### src/rtl/ex_arith_pkg.sv
// Shared constants for the registered EX/IF/ID arithmetic unit: ALU opcode encodings and PC step.
package ex_arith_pkg;

  localparam int ALU_OP_W = 3;

  localparam logic [ALU_OP_W-1:0] ALU_AND  = 3'b000;
  localparam logic [ALU_OP_W-1:0] ALU_OR   = 3'b001;
  localparam logic [ALU_OP_W-1:0] ALU_ADD  = 3'b010;
  localparam logic [ALU_OP_W-1:0] ALU_XOR  = 3'b011;
  localparam logic [ALU_OP_W-1:0] ALU_NOR  = 3'b100;
  localparam logic [ALU_OP_W-1:0] ALU_SLTU = 3'b101;
  localparam logic [ALU_OP_W-1:0] ALU_SUB  = 3'b110;
  localparam logic [ALU_OP_W-1:0] ALU_SLT  = 3'b111;

  localparam int PC_INC = 4;

endpackage

### src/rtl/ex_alu_core.sv
// Purely combinational MIPS ALU: result, zero flag and (with EX_ARITH_OVF_EN) signed overflow.
module ex_alu_core
  import ex_arith_pkg::*;
#(
  parameter int WIDTH = 32
) (
  input  logic [WIDTH-1:0]    a_i,
  input  logic [WIDTH-1:0]    b_i,
  input  logic [ALU_OP_W-1:0] op_i,
  output logic [WIDTH-1:0]    result_o,
`ifdef EX_ARITH_OVF_EN
  output logic                ovf_o,
`endif
  output logic                zero_o
);

  logic [WIDTH-1:0] sum_s;
  logic [WIDTH-1:0] diff_s;

  assign sum_s  = a_i + b_i;
  assign diff_s = a_i - b_i;

  // Operation select; compares produce a single LSB with upper bits cleared.
  always_comb begin
    result_o = {WIDTH{1'b0}};
    case (op_i)
      ALU_AND:  result_o = a_i & b_i;
      ALU_OR:   result_o = a_i | b_i;
      ALU_ADD:  result_o = sum_s;
      ALU_XOR:  result_o = a_i ^ b_i;
      ALU_NOR:  result_o = ~(a_i | b_i);
      ALU_SLTU: result_o = {{(WIDTH-1){1'b0}}, (a_i < b_i)};
      ALU_SUB:  result_o = diff_s;
      ALU_SLT:  result_o = {{(WIDTH-1){1'b0}}, ($signed(a_i) < $signed(b_i))};
      default:  result_o = {WIDTH{1'b0}};
    endcase
  end

  assign zero_o = (result_o == {WIDTH{1'b0}});

`ifdef EX_ARITH_OVF_EN
  // Signed overflow only for ADD/SUB; judged from operand and result sign bits.
  always_comb begin
    ovf_o = 1'b0;
    case (op_i)
      ALU_ADD: ovf_o = (a_i[WIDTH-1] == b_i[WIDTH-1]) && (sum_s[WIDTH-1]  != a_i[WIDTH-1]);
      ALU_SUB: ovf_o = (a_i[WIDTH-1] != b_i[WIDTH-1]) && (diff_s[WIDTH-1] != a_i[WIDTH-1]);
      default: ovf_o = 1'b0;
    endcase
  end
`endif

endmodule

### src/rtl/ex_arith_unit.sv
// Registered ALU + PC+4 + branch-target adder, one-cycle latency.
// Optional signed-overflow output enabled by defining EX_ARITH_OVF_EN.
module ex_arith_unit
  import ex_arith_pkg::*;
#(
  parameter int WIDTH    = 32,
  parameter int BR_SHIFT = 2
) (
  input  logic                clk,
  input  logic                rst_n,
  input  logic                in_valid,
  input  logic [WIDTH-1:0]    alu_a,
  input  logic [WIDTH-1:0]    alu_b,
  input  logic [ALU_OP_W-1:0] alu_op,
  input  logic [WIDTH-1:0]    pc,
  input  logic [WIDTH-1:0]    pc_plus4_in,
  input  logic [WIDTH-1:0]    br_offset,
`ifdef EX_ARITH_OVF_EN
  output logic                overflow,
`endif
  output logic                out_valid,
  output logic [WIDTH-1:0]    alu_result,
  output logic                zero,
  output logic [WIDTH-1:0]    pc_plus4,
  output logic [WIDTH-1:0]    branch_target
);

  logic [WIDTH-1:0] alu_res_s;
  logic             alu_zero_s;
  logic [WIDTH-1:0] br_off_sh_s;

  logic             valid_d,  valid_q;
  logic [WIDTH-1:0] result_d, result_q;
  logic             zero_d,   zero_q;
  logic [WIDTH-1:0] pc4_d,    pc4_q;
  logic [WIDTH-1:0] bt_d,     bt_q;
`ifdef EX_ARITH_OVF_EN
  logic             alu_ovf_s;
  logic             ovf_d,    ovf_q;
`endif

  ex_alu_core #(.WIDTH(WIDTH)) u_alu (
    .a_i      (alu_a),
    .b_i      (alu_b),
    .op_i     (alu_op),
    .result_o (alu_res_s),
`ifdef EX_ARITH_OVF_EN
    .ovf_o    (alu_ovf_s),
`endif
    .zero_o   (alu_zero_s)
  );

  // Offset is truncated to WIDTH bits before the add so both adders wrap.
  assign br_off_sh_s = br_offset << BR_SHIFT;

  // Load on in_valid, otherwise hold; valid simply follows in_valid.
  always_comb begin
    valid_d  = in_valid;
    result_d = result_q;
    zero_d   = zero_q;
    pc4_d    = pc4_q;
    bt_d     = bt_q;
`ifdef EX_ARITH_OVF_EN
    ovf_d    = ovf_q;
`endif
    if (in_valid) begin
      result_d = alu_res_s;
      zero_d   = alu_zero_s;
      pc4_d    = pc + WIDTH'(PC_INC);
      bt_d     = pc_plus4_in + br_off_sh_s;
`ifdef EX_ARITH_OVF_EN
      ovf_d    = alu_ovf_s;
`endif
    end else begin
      result_d = result_q;
    end
  end

  // Result registers; reset presents a zero result with the zero flag set.
  always_ff @(posedge clk or negedge rst_n) begin
    if (!rst_n) begin
      valid_q  <= 1'b0;
      result_q <= {WIDTH{1'b0}};
      zero_q   <= 1'b1;
      pc4_q    <= {WIDTH{1'b0}};
      bt_q     <= {WIDTH{1'b0}};
`ifdef EX_ARITH_OVF_EN
      ovf_q    <= 1'b0;
`endif
    end else begin
      valid_q  <= valid_d;
      result_q <= result_d;
      zero_q   <= zero_d;
      pc4_q    <= pc4_d;
      bt_q     <= bt_d;
`ifdef EX_ARITH_OVF_EN
      ovf_q    <= ovf_d;
`endif
    end
  end

  assign out_valid     = valid_q;
  assign alu_result    = result_q;
  assign zero          = zero_q;
  assign pc_plus4      = pc4_q;
  assign branch_target = bt_q;
`ifdef EX_ARITH_OVF_EN
  assign overflow      = ovf_q;
`endif

endmodule

### config.mk
export PLATFORM = asap7
export DESIGN_NAME = ex_arith_unit
export DESIGN_NICKNAME = d
export VERILOG_FILES = /design/src/rtl/ex_arith_pkg.sv /design/src/rtl/ex_alu_core.sv /design/src/rtl/ex_arith_unit.sv
export SDC_FILE = /design/constraint.sdc
export NUM_CORES = 1
export LEC_CHECK = 0
export ABC_AREA = 1
export BUFFER_PORTS_ARGS = -buffer_cell BUFx4_ASAP7_75t_R
export CAP_MARGIN = 0
export CELL_PAD_IN_SITES_DETAIL_PLACEMENT = 1
export CELL_PAD_IN_SITES_GLOBAL_PLACEMENT = 1
export CORE_AREA = 1 1 23.9 24.1
export CORNER = TC
export CTS_BUF_LIST = BUFx8_ASAP7_75t_R
export DETAILED_ROUTE_END_ITERATION = 16
export DIE_AREA = 0 0 24.9 25.1
export PLACE_DENSITY_LB_ADDON = 0.1
export SYNTH_ARGS = -nofsm -noshare
export SYNTH_HDL_FRONTEND = slang
export SYNTH_SLANG_ARGS = --single-unit
export TNS_END_PERCENT = 1
### constraint.sdc
# times in ps, capacitances in fF
create_clock -name clk -period 1020 [get_ports clk]
set_input_delay 102 -clock clk [delete_from_list [all_inputs] [get_ports clk]]
set_output_delay 102 -clock clk [all_outputs]
set_load 1 [all_outputs]
==> results.py, run 1 <==
metrics = {
    "global_routing": {
        "grt_busiest_layer": "M2",
        "grt_pass1_vias": 16200,
        "grt_start_max_net_pins": 100,
        "use_m2_pct": 27.7,
        "use_m3_pct": 24.0,
        "m4_usage_pct": 2.37,
        "overflow": 0,
        "grt.total_usage_pct": 11.7,
        "grt_pass1_wl_um": 9110,
    },
    "layout": {
        "final_core_util_pct": 46.1,
        "fillers": 3796,
        "fin_cells": 2419,
        "n_antenna_cell": 0,
        "area_growth_pct": 16.4,
        "fin_nets": 2415,
        "drive_gt1_share_pct": 26.9,
    },
    "critical_path": {
        "crit_fanout": 20,
        "crit_path_max_incr_delay_ps": 124,
        "start_kind": "input pin",
        "end_kind": "register",
        "crit_chain": "BUFx4 -> INVx1 -> AND3x1 -> INVx1 -> OA21x2 -> OAI21x1 -> AOI21x1 -> NAND3x1 -> NOR2x1 -> NAND2x1 -> NOR2x1 -> NAND3x1 -> NOR2x1 -> NAND3x1 -> OAI21x1",
        "worst-setup-path-type": "input pin to register",
        "crit_arrival_ps": 645,
        "worstPathRequired_ps": 1070,
        "slowest_stage": "AND3x1",
    },
    "logic_synthesis": {
        "syn_inst": 1925,
        "synth_seq_cells": 98,
        "yosysWarnings": 1,
        "netlist.area_leader.share_pct": 17.9,
        "ys.flop_type": "DFFASRHQNx1",
        "synth.distinct_cells": 41,
        "avgSynthCellArea_um2": 0.108,
        "synth_common_cells": "INVx1 (319), NOR2x1 (288), NAND2x1 (226)",
        "yosysMostFrequentCell": "INVx1",
        "synth.largest_area_cell": "DFFASRHQNx1",
        "async_flop_share_pct": 100,
        "ys_seq_area_share_pct": 17.9,
        "mappedNetlistArea_um2": 208,
        "synth.area.top_cells": "DFFASRHQNx1 (18%), NOR2x1 (12%), AOI21x1 (10%), OAI21x1 (10%), NAND2x1 (9.5%)",
    },
    "drt": {
        "vias": 17100,
        "drt_pass1_iterations": 6,
        "m4_length_um": 478,
        "final_antenna_net_count": 0,
        "wire_per_inst_um": 2.52,
        "drc": 0,
        "wl_m3_um": 2970,
        "wl_m2_um": 2470,
        "drt_iter0_drc": 246,
        "wl_um": 6100,
        "detail_route.vias_per_cell": 7.07,
    },
    "sta": {
        "slew_headroom_pct": 6.37,
        "skew_ps": 0,
        "hold_violations": 0,
        "worst_pin_slew_ps": 300,
        "setup_viol": 0,
        "rsz0062_at_grt": "no",
        "final_max_slew_viol_count": 0,
        "min_period_ps": 595,
        "max_freq_ghz": 1.68,
        "post-route-period-util_pct": 58.4,
        "fin_tns_setup_ps": 0,
        "holdWs_ps": 54.2,
    },
    "floorplanning": {
        "chipHeight_um": 25.1,
        "die_w_um": 24.9,
        "rows": 85,
        "initial_utilization_pct": 39.6,
        "die_area_um2": 625,
        "ios": 264,
        "coreArea_um2": 524,
    },
    "place": {
        "dpl.hpwl_um": 5170,
        "portBuffers": 261,
        "place_congestion": 0.599,
        "dp_cells": 2405,
    },
    "power_and_ir_drop": {
        "p_clk_share_pct": 15.6,
        "total_leakage_power_nw": 172,
        "power-per-cell-area_nw_per_um2": 2030,
        "p_int_mw": 0.276,
        "power_frac_seq_pct": 24.5,
        "pwr-share-comb_pct": 59.9,
        "switchingPower_mw": 0.214,
        "irDropWorstVdd_mv": 0.734,
        "p_sw_share_pct": 43.6,
    },
    "clocking": {
        "cts_setup_buffers": 0,
        "cts_buffer_depth": 2,
        "cts_tree": "built",
        "post_cts_resized": 0,
        "insertion_delay_ps": 56,
        "cts_sinks": 98,
        "holdBufCountCts": 0,
        "clkTransAtPathRegs_ps": 17,
        "h-tree-depth": 3,
        "cts_buffers": 9,
        "ctsRootBufferMaster": "BUFx8",
    },
    "run_status": {
        "status": "completed",
    },
    "run": {
        "drv_cap": 0,
    },
    "hold_path": {
        "hold_class": "input pin to async pin",
    },
}
==> critical path: cells and delay by family <==
family	cells	cell delay (ps)
AND/OR/NAND/NOR	8	251
AO/OA/AOI/OAI	4	91
buffers and inverters	3	189
==> cells in the final DEF, fill, tap and decap left out, types with 18 or more instances in the layout <==
cell type      n
AO21x1       147
AOI21x1      180
XNOR2x2       36
INVx1        319
DFFASRHQNx1   98
OR3x1         18
NAND2x1      226
OAI21x1      179
BUFx4        261
OA21x2        43
NAND3x1       23
NOR2x1       288
TIEHIx1       98
XOR2x2        67
AND2x2       105
AND3x1        25
OR2x2         18
==> power groups by stage <==
stage / registers (mW) / clock network (mW) / logic, mW
after floorplan: 0.121 / 0 / 0.212
after global placement: 0.122 / 0 / 0.292
after detailed placement: 0.123 / 0 / 0.294
after CTS: 0.120 / 0.0786 / 0.295
after global routing: 0.121 / 0.0822 / 0.308
final: 0.120 / 0.0765 / 0.294
==> layer usage <==
metal,part of all wire [%],up-vias
M7,0,-
M6,0,0
M5,2.9,2
M4,7.8,144
M3,49,794
M2,40,9497
M1,-,6660
==> state kept, by name, summed over array words and instances, names as in the netlist <==
register	flops
alu_result	32
branch_target	32
pc_plus4	32
out_valid	1
zero	1
==> stage by stage <==
stage               cell area [um^2]  total power, mW  setup WS [ps]
finish                           242            0.491            425
global route                     242            0.512            414
CTS                              242            0.494            432
detailed placement               240            0.417            369
global placement                 240            0.414            375
floorplan                        212            0.333            581
==> layout make-up <==
class	count	area, um^2	share of cell area (%)
tie cells	98	4.29	1.77
inverters	328	14.5	6.00
clock inverters	3	0.204	0.0844
repair buffers	266	27.1	11.2
flip-flops and latches	98	37.1	15.4
well taps	170	4.96	2.05
clock buffers	11	1.92	0.796
multi-input cells	1445	152	62.7
==> path summary, 6_finish.rpt <==
check | start | endpoint | slack [ps] | cells after the start
min reg2reg | pc_plus4[8] | pc_plus4[8] | 56 | 1
max | alu_op[2] | zero | 425 | 15
min in group clk | pc_plus4[8] | pc_plus4[8] | 56 | 1
min | rst_n | branch_target[15] | 54 | 1
max in group asynchronous | rst_n | branch_target[19] | 797 | 2
max reg2reg | branch_target[8] | branch_target[8] | 898 | 2
==> cell families (layout without fill, tap and decap cells) <==
family	after synthesis	in the layout	synth area share, %
AND/OR/NAND/NOR	741	741	33.0
AO/OA/AOI/OAI	587	587	30.9
buffers and inverters	381	608	9.09
flip-flops	98	98	17.9
other	1	98	0.0210
XOR/XNOR	107	107	8.29
adder cells (fa/ha/maj)	10	10	0.737
Note: power is estimated with default switching activity, not from simulation.
==> run 2, diff against run 1 <==
==> constraint.sdc (replaced) <==
# times in ps, capacitances in fF
create_clock -name clk -period 490 [get_ports clk]
set_input_delay 49 -clock clk [delete_from_list [all_inputs] [get_ports clk]]
set_output_delay 49 -clock clk [all_outputs]
set_load 1 [all_outputs]
==> run 2 against run 1 <==
  * Clock power is 120% higher
  * Global-route usage hardly changed
  * Die area unchanged
  * Design area increased by 0.73%
  * Clock skew did not move
  * Wire length is 0.46% higher
  * Critical endpoint unchanged
  * Setup slack worse by 330 ps
  * Register-to-register slack lost 530 ps
  * Combinational power grew 110%
  * Critical path depth increased by 4
  * Count of clock-buffer cells in the layout is 1 higher
==> results.py, run 2 (same netlist as run 1, synthesis figures left out) <==
metrics = {
    "drt": {
        "final_antenna_net_count": 0,
        "detail_route.vias_per_cell": 7.06,
        "wire_per_inst_um": 2.52,
        "m4_length_um": 538,
        "drt_pass1_iterations": 4,
        "drc": 0,
        "wl_um": 6130,
        "wl_m2_um": 2400,
        "drt_iter0_drc": 215,
        "wl_m3_um": 3000,
        "vias": 17200,
    },
    "global_routing": {
        "grt.total_usage_pct": 11.7,
        "grt_pass1_wl_um": 9110,
        "grt_start_max_net_pins": 102,
        "grt_pass1_vias": 16100,
        "overflow": 0,
    },
    "power_and_ir_drop": {
        "power_frac_seq_pct": 24.2,
        "total_leakage_power_nw": 175,
        "p_total_mw": 1.03,
        "p_sw_share_pct": 43.4,
        "pwr-share-comb_pct": 59.4,
        "switchingPower_mw": 0.449,
        "irDropWorstVdd_mv": 1.53,
        "p_int_mw": 0.585,
        "p_clk_share_pct": 16.4,
        "power-per-cell-area_nw_per_um2": 4240,
    },
    "critical_path": {
        "crit_start": "alu_a[0]",
        "slowest_stage": "FAx1",
        "worstPathRequired_ps": 526,
        "rrSetupSlack_ps": 367,
        "cpMostUsedCell": "NAND2x1",
        "crit_fanout": 3,
        "r2r_end": "branch_target[12]",
        "crit_path_max_incr_delay_ps": 53,
        "reg2reg_from": "branch_target[12]",
        "crit_chain": "BUFx4 -> INVx1 -> NAND2x1 -> INVx1 -> FAx1 -> NAND2x2 -> OAI21x1 -> NAND2x2 -> NAND2x2 -> NAND2x1 -> AOI21x1 -> NOR2x1 -> NAND2x1 -> AOI21x1 -> NOR2x1 -> NAND2x1 -> NOR3x1 -> NAND2x1 -> OAI21x1",
        "worst-setup-path-type": "input pin to register",
        "start_kind": "input pin",
        "rr_worst_depth": 2,
        "crit_arrival_ps": 427,
        "end_kind": "register",
    },
    "floorplanning": {
        "ios": 264,
        "die_area_um2": 625,
        "coreArea_um2": 524,
        "chipHeight_um": 25.1,
        "rows": 85,
        "initial_utilization_pct": 39.6,
        "die_w_um": 24.9,
    },
    "clocking": {
        "cts_buffers": 9,
        "cts_setup_buffers": 0,
        "post_cts_resized": 0,
        "clkTransAtPathRegs_ps": 19,
        "ctsRootBufferMaster": "BUFx8",
        "cts_sinks": 98,
        "holdBufCountCts": 0,
        "h-tree-depth": 3,
        "cts_buffer_depth": 2,
        "cts_tree": "built",
        "insertion_delay_ps": 56,
    },
    "layout": {
        "mostFrequentLayoutCells": "INVx1 (319), NOR2x1 (288), BUFx4 (261), NAND2x1 (226), AOI21x1 (180)",
        "area_growth_pct": 17.3,
        "fillers": 3881,
        "final_common_cell": "INVx1",
        "n_antenna_cell": 0,
        "fin_nets": 2426,
        "drive_gt1_share_pct": 27.3,
    },
    "sta": {
        "min_period_ps": 390,
        "worst_pin_slew_ps": 283,
        "rsz0062_at_grt": "no",
        "hold_violations": 0,
        "slew_headroom_pct": 11.7,
        "max_freq_ghz": 2.56,
        "holdWs_ps": 0.461,
        "final_max_slew_viol_count": 0,
        "post-route-period-util_pct": 79.7,
        "fin_tns_setup_ps": 0,
        "skew_ps": 0,
        "setup_viol": 0,
    },
    "run_status": {
        "status": "completed",
    },
    "place": {
        "portBuffers": 261,
        "place_congestion": 0.626,
        "dpl.hpwl_um": 5200,
    },
    "hold_path": {
        "hold_class": "input pin to async pin",
    },
    "run": {
        "drv_cap": 0,
    },
}
## run 2: final cells by class
type	count	area, um^2	share of cell area [%]
Tap cell	170	4.96	2.03
Tie cell	98	4.29	1.76
Multi-Input combinational cell	1445	152	62.3
Timing Repair Buffer	277	28.6	11.7
Clock buffer	12	2.10	0.862
Clock inverter	4	0.306	0.126
Inverter	328	14.5	5.95
Sequential cell	98	37.1	15.2
## run 2: how the worst max path moves through the flow
stage,slack (ps),cells past startpoint,endpoint
floorplan,104,18,zero
global route,85,19,zero
detailed placement,37,19,zero
global placement,42,19,zero
CTS,99,19,zero
finish,100,19,zero
## run 2: critical path: cells and delay by family
family | cells | cell delay, ps
compound gates | 4 | 77
fa+ha+maj | 1 | 53
buf+inv | 3 | 56
simple gates | 11 | 187
## run 2: metrics by stage
| stage | instances | worst slack [ps] | util (%) | instance area (um^2) |
|---|---|---|---|---|
| floorplan | 2022 | 104 | - | 212 |
| global placement | 2415 | 42.2 | 45.9 | 241 |
| detailed placement | 2415 | 36.6 | 45.9 | 241 |
| CTS | 2431 | 99.2 | 46.4 | 243 |
| global route | 2432 | 85.0 | 46.5 | 244 |
| finish | 2432 | 99.6 | 46.5 | 244 |
## run 2: metal layers
metal	track usage (%)	up-vias	part of all wire, %
M7	0	-	0
M6	0	0	0
M5	2.50	2	3.0
M4	2.53	152	8.8
M3	24.2	846	49
M2	27.4	9490	39
M1	-	6681	-
## run 2: power by group through the flow
stage / logic [mW] / clock network (mW) / registers (mW)
floorplan: 0.441 / 0 / 0.252
global placement: 0.609 / 0 / 0.254
detailed placement: 0.614 / 0 / 0.255
CTS: 0.615 / 0.175 / 0.250
global route: 0.644 / 0.182 / 0.252
finish: 0.614 / 0.169 / 0.250
==> run 3, diff against run 2 <==
--- a/config.mk
+++ b/config.mk
@@ -5,16 +5,16 @@
 export SDC_FILE = /design/constraint.sdc
 export NUM_CORES = 1
 export LEC_CHECK = 0
-export ABC_AREA = 1
+export ABC_AREA = 0
 export BUFFER_PORTS_ARGS = -buffer_cell BUFx4_ASAP7_75t_R
 export CAP_MARGIN = 0
 export CELL_PAD_IN_SITES_DETAIL_PLACEMENT = 1
 export CELL_PAD_IN_SITES_GLOBAL_PLACEMENT = 1
-export CORE_AREA = 1 1 23.9 24.1
+export CORE_AREA = 1 1 23.6 23.8
 export CORNER = TC
 export CTS_BUF_LIST = BUFx8_ASAP7_75t_R
 export DETAILED_ROUTE_END_ITERATION = 16
-export DIE_AREA = 0 0 24.9 25.1
+export DIE_AREA = 0 0 24.6 24.8
 export PLACE_DENSITY_LB_ADDON = 0.1
 export SYNTH_ARGS = -nofsm -noshare
 export SYNTH_HDL_FRONTEND = slang
==> constraint.sdc (replaced) <==
# times in ps, capacitances in fF
create_clock -name clk -period 360 [get_ports clk]
set_input_delay 36 -clock clk [delete_from_list [all_inputs] [get_ports clk]]
set_output_delay 36 -clock clk [all_outputs]
set_load 1 [all_outputs]
==> run 3 against run 2 <==
  * Hold slack improved by 2.3 ps
  * Register-to-register slack worse by 140 ps
  * Power grew 50%
  * Clock power grew 31%
  * Design area rose by 12%
  * Core utilization rose by 6.9 points
  * Synthesized cell count down 11%
  * Non-clock buffer count up 447
  * The run now ends with setup timing unresolved
  * First-iteration DRC count increased by 60%
  * Final cell count rose by 7.0%
  * Combinational power is 60% higher
  * Global-route usage grew 0.91 points
  * Largest cell class unchanged
==> results.py, run 3 <==
metrics = {
    "global_routing": {
        "grt_start_max_net_pins": 126,
        "grt.total_usage_pct": 12.6,
        "grt_pass1_vias": 18100,
        "overflow": 0,
        "grt_pass1_wl_um": 9830,
    },
    "critical_path": {
        "crit_fanout": 5,
        "start_kind": "input pin",
        "worst-setup-path-type": "input pin to register",
        "end_kind": "register",
        "reg2reg_from": "branch_target[25]",
        "critical_path.endpoint": "zero",
        "crit_start": "alu_a[0]",
        "crit_arrival_ps": 444,
        "r2r_end": "branch_target[25]",
        "rrSetupSlack_ps": 232,
        "worstPathRequired_ps": 397,
        "rr_worst_depth": 2,
    },
    "logic_synthesis": {
        "netlist.area_leader.share_pct": 18.5,
        "synth_common_cells": "INVx1 (178), AO21x1 (160), AND2x2 (134)",
        "synth.distinct_cells": 48,
        "yosysMostFrequentCell": "INVx1",
        "synth.area.top_cells": "DFFASRHQNx1 (18%), AO21x1 (7.0%), XOR2x2 (6.1%), AND2x2 (5.8%), OA21x2 (5.8%)",
        "mappedNetlistArea_um2": 201,
        "avgSynthCellArea_um2": 0.118,
        "synth.largest_area_cell": "DFFASRHQNx1",
        "yosysWarnings": 1,
        "synth_seq_cells": 98,
        "ys.flop_type": "DFFASRHQNx1",
        "async_flop_share_pct": 100,
        "ys_seq_area_share_pct": 18.5,
        "syn_inst": 1705,
    },
    "drt": {
        "drt_pass1_iterations": 4,
        "detail_route.vias_per_cell": 7.36,
        "wl_m3_um": 3230,
        "drt_iter0_drc": 345,
        "wl_um": 6520,
        "final_antenna_net_count": 0,
        "wire_per_inst_um": 2.50,
        "vias": 19200,
        "wl_m2_um": 2500,
        "drc": 0,
        "m4_length_um": 601,
    },
    "layout": {
        "mostFrequentLayoutCells": "BUFx3 (441), BUFx4 (258), INVx1 (176), AO21x1 (156), AND2x2 (133)",
        "area_growth_pct": 36.1,
        "final_common_cell": "BUFx3",
        "fin_nets": 2599,
        "n_antenna_cell": 0,
        "drive_gt1_share_pct": 55.0,
    },
    "hold_path": {
        "hold_class": "input pin to async pin",
    },
    "clocking": {
        "clkTransAtPathRegs_ps": 20,
        "insertion_delay_ps": 57,
        "h-tree-depth": 3,
        "cts_buffer_depth": 2,
        "cts_sinks": 98,
        "ctsRootBufferMaster": "BUFx8",
        "cts_tree": "built",
        "cts_buffers": 9,
    },
    "floorplanning": {
        "die_w_um": 24.6,
        "die_area_um2": 610,
        "initial_utilization_pct": 39.2,
        "chipHeight_um": 24.8,
        "rows": 84,
        "ios": 264,
        "coreArea_um2": 512,
    },
    "place": {
        "dpl.hpwl_um": 5570,
        "portBuffers": 261,
        "place_congestion": 0.641,
    },
    "power_and_ir_drop": {
        "power-per-cell-area_nw_per_um2": 5680,
        "irDropWorstVdd_mv": 2.37,
        "total_leakage_power_nw": 228,
        "p_total_mw": 1.55,
    },
    "sta": {
        "min_period_ps": 407,
        "setup_viol": 17,
        "post-route-period-util_pct": 113,
        "final_max_slew_viol_count": 0,
        "final.setup.worst_slack_ps": -47.2,
        "fin_tns_setup_ps": -263,
        "rsz0062_at_grt": "yes",
        "slew_headroom_pct": 45.3,
        "skew_ps": 0,
        "worst_pin_slew_ps": 175,
        "hold_violations": 0,
        "max_freq_ghz": 2.46,
    },
    "run_status": {
        "violations": "setup timing",
        "status": "complete, but fails checks",
    },
    "run": {
        "drv_cap": 0,
    },
}
==> run 3: cell count changes after synthesis, sizes merged, moves of 35 or more <==
| cell | previous run | this run |
|---|---|---|
| OAI21 | 179 | 40 |
| AOI21 | 180 | 40 |
| OR3 | 18 | 53 |
| OA21 | 43 | 114 |
| INV | 328 | 178 |
| MAJ | 7 | 69 |
| NAND2 | 241 | 116 |
| AND3 | 26 | 77 |
| BUF | 53 | 107 |
| NOR2 | 296 | 67 |
==> run 3: kinds of logic (layout without fill, tap and decap cells) <==
group                    count (synthesis)  after routing  synth area share [%]
flip-flops                              98             98                  18.5
buffers and inverters                  285            918                  7.81
adder cells (fa/ha/maj)                 72             72                  4.81
XOR/XNOR                               139            139                  11.1
other                                    1             98                0.0218
AND/OR/NAND/NOR                        585            585                  27.0
AO/OA/AOI/OAI                          525            525                  30.8
==> run 3: cell type report <==
class,instances,area [um^2]
Clock buffer,10,1.75
Clock inverter,6,0.510
Multi-Input combinational cell,1321,148
Fill cell,3929,239
Sequential cell,98,37.1
Tap cell,168,4.90
Inverter,178,7.86
Tie cell,98,4.29
Timing Repair Buffer,724,68.6
==> run 3: how the worst min path moves through the flow <==
stage | from | endpoint | slack [ps] | cells past startpoint
finish | rst_n | pc_plus4[17] | 3 | 2
global route | rst_n | pc_plus4[16] | 0.1 | 2
CTS | rst_n | pc_plus4[16] | 9 | 2
detailed placement | pc_plus4[14] | pc_plus4[14] | 58 | 1
global placement | alu_result[31] | alu_result[31] | 58 | 1
floorplan | rst_n | zero | 9 | 0
==> run 3: stage by stage <==
stage                     setup WS (ps)  instance area (um^2)  utilization, %  hold WS (ps)  cells
after floorplan                   -91.1                   205               -          9.33   1802
after global placement             -128                   270            52.8          58.0   2579
after detailed placement           -135                   270            52.8          58.5   2579
after CTS                         -40.8                   273            53.4          8.76   2603
after global routing              -55.0                   273            53.4         0.111   2603
final                             -47.2                   273            53.4          2.81   2603
==> run 3: metal layers <==
layer	GRT usage, %	share of wire (%)	vias up
M7	0	0	-
M6	0	0	0
M5	2.53	2.9	2
M4	2.74	9.2	175
M3	26.7	50	1053
M2	29.1	38	10600
M1	-	-	7330
==> run 3: report_power, final <==
part	switching [mW]	internal (mW)	leakage, nW	total, mW
clock	0.118	0.103	2.98	0.221
sequential	0.0236	0.328	17.8	0.352
combinational	0.433	0.548	207	0.981
total	0.575	0.979	228	1.55
==> run 3: repair_timing <==
| action | in CTS | in global routing |
|---|---|---|
| setup endpoints to repair | 21 | 20 |
| setup buffers | 7 | 1 |
| hold endpoints to repair | 13 | 0 |
| hold buffers | 1 | 0 |
| pin swaps | 22 | 10 |
| resized for setup | 12 | 0 |
==> run 3: worst max-delay path, stage by stage <==
cell and delay [ps]:
BUFx12f 13, INVx4 6, AND2x4 18, FAx1 27, INVx1 20, OR4x1 38
OAI22x1 27, AO211x2 43, AO21x1 23, OA221x2 24, AND3x1 25, AND5x1 45
AND5x1 41, AND4x1 32, AO32x1 24
